--- config.mk ---
export PLATFORM = asap7
export DESIGN_NAME = multichannel_fir_equalizer_flat
export DESIGN_NICKNAME = d
export VERILOG_FILES = /design/src/rtl/multichannel_fir_equalizer_pkg.sv /design/src/rtl/multichannel_fir_equalizer_if.sv /design/src/rtl/multichannel_fir_equalizer_serial_rx.sv /design/src/rtl/multichannel_fir_equalizer.sv /design/src/flat_wrapper.sv
export SDC_FILE = /design/constraint.sdc
export NUM_CORES = 2
export LEC_CHECK = 0
export ABC_AREA = 1
export BUFFER_PORTS_ARGS = -buffer_cell BUFx2_ASAP7_75t_R
export CORE_MARGIN = 2
export CORE_UTILIZATION = 60
export CORNER = BC
export CTS_CLUSTER_SIZE = 8
export DETAILED_ROUTE_END_ITERATION = 10
export PLACE_DENSITY = 0.79
export SYNTH_ARGS = -nofsm -noshare
export SYNTH_HDL_FRONTEND = slang
export SYNTH_HIERARCHICAL = 1
export SYNTH_MINIMUM_KEEP_SIZE = 0
export SYNTH_SLANG_ARGS = --single-unit
--- constraint.sdc ---
# times in ps, capacitances in fF
create_clock -name SCK -period 1139 [get_ports SCK]
set_clock_uncertainty 5 [all_clocks]
set_input_delay 227.8 -clock SCK [delete_from_list [all_inputs] [get_ports SCK]]
set_output_delay 227.8 -clock SCK [all_outputs]
set_load 0.5 [all_outputs]
--- src/rtl/multichannel_fir_equalizer_pkg.sv ---
// Shared types and arithmetic helpers for the multichannel FIR equalizer.
package eq_pkg;

   typedef enum logic [2:0] {IDLE, LOAD, MAC, ROUND, OUT} eq_state_e;

   // Q2.(coef_w-2) representation of 1.0
   function automatic int unity_coef(input int coef_w);
      return 1 << (coef_w - 2);
   endfunction

   function automatic int acc_width(input int data_w, input int coef_w, input int taps);
      return data_w + coef_w + $clog2(taps);
   endfunction

   function automatic longint saturate(input longint v, input int w);
      longint hi;
      longint lo;
      hi = (longint'(1) <<< (w - 1)) - 1;
      lo = -hi - 1;
      if (v > hi) return hi;
      if (v < lo) return lo;
      return v;
   endfunction

endpackage

--- src/rtl/multichannel_fir_equalizer_if.sv ---
// Coefficient write bus and parallel PCM output bus of the equalizer.
interface multichannel_fir_equalizer_if #(
   parameter int DATA_W   = 16,
   parameter int COEF_W   = 16,
   parameter int NUM_CH   = 2,
   parameter int NUM_TAPS = 8
);
   localparam int TAW = (NUM_TAPS > 1) ? $clog2(NUM_TAPS) : 1;
   localparam int CHW = (NUM_CH > 1) ? $clog2(NUM_CH) : 1;

   logic              coef_we;
   logic [TAW-1:0]    coef_addr;
   logic [COEF_W-1:0] coef_data;
   logic              coef_commit;
   logic [DATA_W-1:0] pcm_out;
   logic [CHW-1:0]    pcm_ch;
   logic              pcm_valid;

   modport master (output coef_we, coef_addr, coef_data, coef_commit,
                   input  pcm_out, pcm_ch, pcm_valid);
   modport slave  (input  coef_we, coef_addr, coef_data, coef_commit,
                   output pcm_out, pcm_ch, pcm_valid);
endinterface

--- src/rtl/multichannel_fir_equalizer_serial_rx.sv ---
// DSP-mode serial deserialiser: word strobe per channel, early-SFS detection.
module eq_serial_rx #(
   parameter int DATA_W = 16,
   parameter int NUM_CH = 2,
   parameter int CHW    = 1
) (
   input  logic                     clk,
   input  logic                     rst_n,
   input  logic                     sfs,
   input  logic                     d,
   output logic                     word_done,
   output logic [CHW-1:0]           word_ch,
   output logic signed [DATA_W-1:0] word,
   output logic                     frame_err
);
   localparam int BW = $clog2(DATA_W);
   localparam int CW = $clog2(NUM_CH + 1);

   logic [BW-1:0]     bit_q;
   logic [CW-1:0]     ch_cnt_q;
   logic [DATA_W-2:0] sr_q;
   logic              active, last_bit, final_word, err;

   // ch_cnt_q == NUM_CH means the frame is complete or no SFS seen yet
   assign active     = ch_cnt_q < CW'(NUM_CH);
   assign last_bit   = bit_q == BW'(DATA_W - 1);
   assign final_word = ch_cnt_q == CW'(NUM_CH - 1);
   // SFS may legally overlap the final bit of the final word
   assign word_done  = active && last_bit && (!sfs || final_word);
   assign err        = sfs && active && (bit_q != '0) && !(last_bit && final_word);
   assign word       = {sr_q, d};
   assign word_ch    = CHW'(ch_cnt_q);

   always_ff @(posedge clk or negedge rst_n) begin
      if (!rst_n) begin
         bit_q     <= '0;
         ch_cnt_q  <= CW'(NUM_CH);
         sr_q      <= '0;
         frame_err <= 1'b0;
      end else begin
         frame_err <= err;
         if (sfs) begin
            bit_q    <= '0;
            ch_cnt_q <= '0;
         end else if (active) begin
            sr_q <= {sr_q[DATA_W-3:0], d};
            if (last_bit) begin
               bit_q    <= '0;
               ch_cnt_q <= ch_cnt_q + 1'b1;
            end else begin
               bit_q <= bit_q + 1'b1;
            end
         end
      end
   end
endmodule

--- src/rtl/multichannel_fir_equalizer.sv ---
// Per-channel FIR over a serial audio stream using one time-shared MAC.
module multichannel_fir_equalizer
   import eq_pkg::*;
#(
   parameter int DATA_W     = 16,
   parameter int COEF_W     = 16,
   parameter int NUM_CH     = 2,
   parameter int NUM_TAPS   = 8,
   parameter int FRAME_BITS = 32
) (
   input  logic                         SCK,
   input  logic                         reset,
   input  logic                         SFS,
   input  logic                         D,
   input  logic                         bypass,
   input  logic                         clip_clr,
   multichannel_fir_equalizer_if.slave  bus,
   output logic [NUM_CH-1:0]            clip,
   output logic                         frame_err,
   output logic                         commit_pending
);
   localparam int TAW = (NUM_TAPS > 1) ? $clog2(NUM_TAPS) : 1;
   localparam int CHW = (NUM_CH > 1) ? $clog2(NUM_CH) : 1;
   localparam int AW  = acc_width(DATA_W, COEF_W, NUM_TAPS);
   localparam int PW  = DATA_W + COEF_W;
   localparam logic signed [COEF_W-1:0] UNITY = COEF_W'(unity_coef(COEF_W));
   localparam logic signed [AW-1:0]     RND   = AW'(unity_coef(COEF_W) >> 1);

   if (FRAME_BITS < NUM_CH * DATA_W || NUM_TAPS + 3 > DATA_W) begin : g_bad_cfg
      $error("multichannel_fir_equalizer: illegal parameter set");
   end

   logic                     word_done;
   logic [CHW-1:0]           word_ch;
   logic signed [DATA_W-1:0] word;

   eq_serial_rx #(.DATA_W(DATA_W), .NUM_CH(NUM_CH), .CHW(CHW)) u_rx (
      .clk(SCK), .rst_n(reset), .sfs(SFS), .d(D),
      .word_done(word_done), .word_ch(word_ch), .word(word), .frame_err(frame_err)
   );

   eq_state_e                state_q, state_d;
   logic signed [COEF_W-1:0] shadow_q [NUM_TAPS];
   logic signed [COEF_W-1:0] shadow_d [NUM_TAPS];
   logic signed [COEF_W-1:0] active_q [NUM_TAPS];
   logic signed [DATA_W-1:0] dl_q [NUM_CH][NUM_TAPS];
   logic [TAW-1:0]           wp_q [NUM_CH];
   logic signed [DATA_W-1:0] x_q;
   logic [CHW-1:0]           ch_q;
   logic                     byp_q, armed_q;
   logic signed [AW-1:0]     acc_q, rnd;
   logic [TAW-1:0]           k_q, rd_q;
   logic signed [PW-1:0]     prod;
   logic                     accept, copy_ok, arm, do_copy, clip_hit;
   logic [NUM_CH-1:0]        clip_set;
   longint                   rl, sat_v;

   assign accept  = word_done && (state_q == IDLE || state_q == OUT);
   // Bank swap only between jobs so a frame never mixes coefficient sets
   assign copy_ok = (state_q == IDLE || state_q == OUT) && !word_done;
   assign arm     = commit_pending && (SFS || armed_q);
   assign do_copy = arm && copy_ok;

   always_comb begin
      for (int i = 0; i < NUM_TAPS; i++) shadow_d[i] = shadow_q[i];
      if (bus.coef_we && int'(bus.coef_addr) < NUM_TAPS) shadow_d[bus.coef_addr] = bus.coef_data;
   end

   always_ff @(posedge SCK or negedge reset) begin
      if (!reset) begin
         for (int i = 0; i < NUM_TAPS; i++) begin
            shadow_q[i] <= (i == 0) ? UNITY : '0;
            active_q[i] <= (i == 0) ? UNITY : '0;
         end
         commit_pending <= 1'b0;
         armed_q        <= 1'b0;
      end else begin
         for (int i = 0; i < NUM_TAPS; i++) shadow_q[i] <= shadow_d[i];
         if (do_copy)
            for (int i = 0; i < NUM_TAPS; i++) active_q[i] <= shadow_d[i];
         commit_pending <= bus.coef_commit || (commit_pending && !do_copy);
         armed_q        <= arm && !do_copy;
      end
   end

   always_ff @(posedge SCK or negedge reset) begin
      if (!reset) state_q <= IDLE;
      else        state_q <= state_d;
   end

   always_comb begin
      state_d = state_q;
      case (state_q)
         IDLE:    if (word_done) state_d = LOAD;
         LOAD:    state_d = MAC;
         MAC:     if (k_q == TAW'(NUM_TAPS - 1)) state_d = ROUND;
         ROUND:   state_d = OUT;
         OUT:     state_d = word_done ? LOAD : IDLE;
         default: state_d = IDLE;
      endcase
   end

   assign prod = PW'(dl_q[ch_q][rd_q]) * PW'(active_q[k_q]);
   assign rnd  = (acc_q + RND) >>> (COEF_W - 2);

   always_comb begin
      rl       = longint'(rnd);
      sat_v    = saturate(rl, DATA_W);
      clip_hit = sat_v != rl;
      clip_set = '0;
      if (state_q == ROUND && !byp_q && clip_hit) clip_set[ch_q] = 1'b1;
   end

   always_ff @(posedge SCK or negedge reset) begin
      if (!reset) begin
         for (int c = 0; c < NUM_CH; c++) begin
            wp_q[c] <= '0;
            for (int t = 0; t < NUM_TAPS; t++) dl_q[c][t] <= '0;
         end
         x_q <= '0; ch_q <= '0; byp_q <= 1'b0; acc_q <= '0; k_q <= '0; rd_q <= '0;
         bus.pcm_out <= '0; bus.pcm_ch <= '0; bus.pcm_valid <= 1'b0; clip <= '0;
      end else begin
         bus.pcm_valid <= 1'b0;
         clip          <= (clip & ~{NUM_CH{clip_clr}}) | clip_set;
         if (accept) begin
            x_q  <= word;
            ch_q <= word_ch;
         end
         case (state_q)
            LOAD: begin
               dl_q[ch_q][wp_q[ch_q]] <= x_q;
               wp_q[ch_q] <= (wp_q[ch_q] == TAW'(NUM_TAPS - 1)) ? '0 : wp_q[ch_q] + 1'b1;
               rd_q  <= wp_q[ch_q];
               byp_q <= bypass;
               acc_q <= '0;
               k_q   <= '0;
            end
            MAC: begin
               // rd_q walks backwards through the ring: x[n], x[n-1], ...
               acc_q <= acc_q + AW'(prod);
               k_q   <= k_q + 1'b1;
               rd_q  <= (rd_q == '0) ? TAW'(NUM_TAPS - 1) : rd_q - 1'b1;
            end
            ROUND: begin
               bus.pcm_out   <= byp_q ? x_q : sat_v[DATA_W-1:0];
               bus.pcm_ch    <= ch_q;
               bus.pcm_valid <= 1'b1;
            end
            default: ;
         endcase
      end
   end
endmodule

--- src/flat_wrapper.sv ---
// flat-port wrapper written by rule: the top's interface ports become plain ports
module multichannel_fir_equalizer_flat import eq_pkg::*;
#(
   parameter int DATA_W     = 16,
   parameter int COEF_W     = 16,
   parameter int NUM_CH     = 2,
   parameter int NUM_TAPS   = 8,
   parameter int FRAME_BITS = 32
)
  (SCK, reset, SFS, D, bypass, clip_clr, clip, frame_err, commit_pending, bus_coef_we, bus_coef_addr, bus_coef_data, bus_coef_commit, bus_pcm_out, bus_pcm_ch, bus_pcm_valid);
  multichannel_fir_equalizer_if #(.DATA_W(DATA_W), .COEF_W(COEF_W), .NUM_CH(NUM_CH), .NUM_TAPS(NUM_TAPS)) bus_i ();
  input  logic SCK;
  input  logic reset;
  input  logic SFS;
  input  logic D;
  input  logic bypass;
  input  logic clip_clr;
  output logic [NUM_CH-1:0] clip;
  output logic frame_err;
  output logic commit_pending;
  input wire logic [$bits(bus_i.coef_we)-1:0] bus_coef_we;
  input wire logic [$bits(bus_i.coef_addr)-1:0] bus_coef_addr;
  input wire logic [$bits(bus_i.coef_data)-1:0] bus_coef_data;
  input wire logic [$bits(bus_i.coef_commit)-1:0] bus_coef_commit;
  output wire logic [$bits(bus_i.pcm_out)-1:0] bus_pcm_out;
  output wire logic [$bits(bus_i.pcm_ch)-1:0] bus_pcm_ch;
  output wire logic [$bits(bus_i.pcm_valid)-1:0] bus_pcm_valid;
  assign bus_i.coef_we = bus_coef_we;
  assign bus_i.coef_addr = bus_coef_addr;
  assign bus_i.coef_data = bus_coef_data;
  assign bus_i.coef_commit = bus_coef_commit;
  assign bus_pcm_out = bus_i.pcm_out;
  assign bus_pcm_ch = bus_i.pcm_ch;
  assign bus_pcm_valid = bus_i.pcm_valid;
  multichannel_fir_equalizer #(.DATA_W(DATA_W), .COEF_W(COEF_W), .NUM_CH(NUM_CH), .NUM_TAPS(NUM_TAPS), .FRAME_BITS(FRAME_BITS)) u_core (.SCK(SCK), .reset(reset), .SFS(SFS), .D(D), .bypass(bypass), .clip_clr(clip_clr), .bus(bus_i), .clip(clip), .frame_err(frame_err), .commit_pending(commit_pending));
endmodule
==> impl_metrics.ini <==
[sta]
slew_headroom_pct = 2.90
post-route-period-util_pct = 85.7
setup-violations-final = 0
fmax_ghz = 1.02
setup_tns_ps = 0
slew_viol_final = 0
rsz0062_at_grt = no
fin_crit_ps = 976
worstMarginPinSlew_ps = 311
final_hold_viol_count = 0

[global_route]
gr-usage-all-layers_pct = 11.9
grt_start_max_net_pins = 130
grt_pass1_vias = 37433
grt_pass1_wl_um = 20300
gr-total-overflow = 0

[hold_path]
hold_class = flip-flop to flip-flop
hold_depth = 1

[setup_path]
cpPeakStageDelay_ps = 128
cp_slowest_cell = FAx1
ff2ff_path_depth = 23
crit_top_cell = FAx1
path_buf_inv = 2
cp.arrival_ps = 1032
cp-end-kind = flip-flop
critPathRequiredTime_ps = 1194
worstPathCellList = INVx3 -> AO21x1 -> AO21x1 -> AND3x1 -> OR4x1 -> NAND2x2 -> AND2x2 -> XOR2x2 -> XOR2x2 -> AO21x1 -> FAx1 -> FAx1 -> FAx1 -> INVx1 -> FAx1 -> XOR2x2 -> AND2x2 -> AND3x1 -> AND2x2 -> AOI211x1 -> OAI21x1 -> OAI21x1 -> OAI21x1
cp_max_fo = 67
path_class = flip-flop to flip-flop
start_kind = flip-flop
path_depth = 23
path_delay_family = adder cells

[die]
die_x_um = 36.1
core_area_sq_um = 1020
ios = 49
die_y_um = 36.1
die_area_sq_um = 1300
core.rowCount = 118
initial_core_util_pct = 60.6

[logic_synthesis]
syn-cell-area_sq_um = 619
yosysUniqueCellTypes = 48
yosysWarnings = 34
ys_ff_latch = 624
syn_area_per_cell_sq_um = 0.132
syn_inst = 4696
async_flop_share_pct = 100
yosys.area.top_type_share_pct = 38.2
seq_area_frac_synth_pct = 38.2
ys_top_cells_by_area = DFFASRHQNx1 38%, FAx1 9.5%, AO21x1 8.6%, NOR2x1 8.6%, NAND2x1 6.5%
yosys_most_used_dff = DFFASRHQNx1
synth_largest_area_cell = DFFASRHQNx1

[clocking]
post_cts.repair.setup_buffers = 0
hold_buffers = 0
clk_latency_ps = 84
cts_max_level = 3
cts_sinks = 624
root_buffer = BUFx8
cts_made_buffers = 87
clk_pin_slew_ps = 9
tritoncts = built
cts_resized = 0
clockBufferDepth = 3

[final_layout]
instances_no_fill = 5510
drive_gt1_share_pct = 16.0
final_common_cell = INVx1
diodes = 0
final_cell_mix = 807 x INVx1, 624 x DFFASRHQNx1, 624 x TIEHIx1, 610 x AO21x1, 605 x NOR2x1
fill_cells = 5062
nets = 5523
area_delta_synth_final_pct = 8.08

[job]
cap_violations = 0

[route]
wl_m2_um = 4260
wl_m4_um = 2060
routed_wl_um = 13000
vias_per_cell = 7.49
drt_iter0_markers = 1033
vias = 41280
first_pass_iters = 6
wl_m3_um = 6410
ant_nets = 0
post-route-drc-count = 0
wl_per_cell_um = 2.36

[placed_design]
place_congestion = 0.601
io_buffers = 48
dp.cells = 5415
hpwl_um = 9030

[status]
status = finished, final reports clean
[cell usage after synthesis (3+ instances only)]
| cell type | number |
|---|---|
| INVx1 | 807 |
| DFFASRHQNx1 | 624 |
| AO21x1 | 610 |
| NOR2x1 | 605 |
| NAND2x1 | 459 |
| FAx1 | 287 |
| OA21x2 | 285 |
| BUFx2 | 244 |
| XOR2x2 | 150 |
| AND2x2 | 134 |
| AOI21x1 | 106 |
| OAI21x1 | 81 |
| AND3x1 | 56 |
| OAI22x1 | 32 |
| OA211x2 | 25 |
| OR4x1 | 18 |
| AO221x1 | 15 |
| XNOR2x2 | 15 |
| AO32x1 | 14 |
| AO21x2 | 13 |
| NOR2x2 | 12 |
| AO22x1 | 11 |
| BUFx3 | 11 |
| BUFx6f | 8 |
| NAND3x1 | 6 |
| OR2x2 | 6 |
| BUFx4f | 5 |
| INVx2 | 5 |
| MAJx2 | 5 |
| NAND2x2 | 5 |
| XNOR2x1 | 5 |
| AOI221x1 | 3 |
| AOI22x1 | 3 |
| BUFx12f | 3 |
| INVx4 | 3 |
| OA22x2 | 3 |
| OR5x1 | 3 |
| XOR2x1 | 3 |
[cell type report]
cell class                      instances  area [sq um]  share of cell area, %
Multi-Input combinational cell       2980           325                   48.6
Timing Repair Buffer                   73          6.43                  0.961
Sequential cell                       624           237                   35.4
Clock inverter                          5          1.66                  0.249
Tie cell                              624          27.3                   4.08
Inverter                              819          36.2                   5.42
Clock buffer                           89          27.2                   4.07
Tap cell                              296          8.63                   1.29
[state kept, by name (all words and copies together), names as in the netlist, 3 cells and up]
| register | cells |
|---|---|
| u_core/k_q | 3 |
| u_core/active_q | 128 |
| u_core/u_rx/sr_q | 15 |
| u_core/x_q | 16 |
| u_core/acc_q | 35 |
| u_core/bus.pcm_out | 16 |
| u_core/dl_q | 256 |
| u_core/shadow_q | 128 |
| u_core/wp_q | 6 |
| u_core/state_q | 3 |
| u_core/u_rx/bit_q | 4 |
| u_core/rd_q | 3 |
[routing by layer]
metal / vias to the layer above / track usage, % / share of wire (%)
M7: - / 0 / 0
M6: 0 / 0 / 0.0077
M5: 4 / 1.81 / 1.8
M4: 242 / 3.72 / 16
M3: 3282 / 24.0 / 49
M2: 23461 / 28.8 / 33
M1: 14291 / - / -
[kinds of logic (layout without fill, tap and decap cells)]
group / count (synthesis) / in the layout / synth area share [%]
AO/OA/AOI/OAI: 1206 / 1206 / 19.6
XOR/XNOR: 173 / 173 / 4.50
adder cells (fa/ha/maj): 292 / 292 / 9.57
buffers and inverters: 1090 / 986 / 9.30
flip-flops: 624 / 624 / 38.2
other: 2 / 624 / 0.0141
AND/OR/NAND/NOR: 1309 / 1309 / 18.8
[path summary, 6_finish.rpt]
check	start	end	slack (ps)
max in group asynchronous	reset	u_core/active_q[85]	706
max	u_core/ch_q	u_core/acc_q[34]	163
max reg2reg	u_core/ch_q	u_core/acc_q[34]	163
min	u_core/bus.pcm_out[11]	u_core/bus.pcm_out[11]	34
min in group asynchronous	reset	u_core/u_rx/bit_q[1]	144
min reg2reg	u_core/bus.pcm_out[11]	u_core/bus.pcm_out[11]	34
[metrics by stage]
stage	util (%)	instance area [sq um]	hold WS [ps]	setup slack [ps]
finish	65.5	669	34.4	163
global route	65.5	669	35.2	132
CTS	65.5	668	34.4	174
detailed placement	62.7	640	33.9	179
global placement	62.7	640	34.0	187
floorplan	-	646	32.4	304
Power is not shown: default switching activity piles up to over one toggle a cycle in this logic, so the estimate is an artifact.
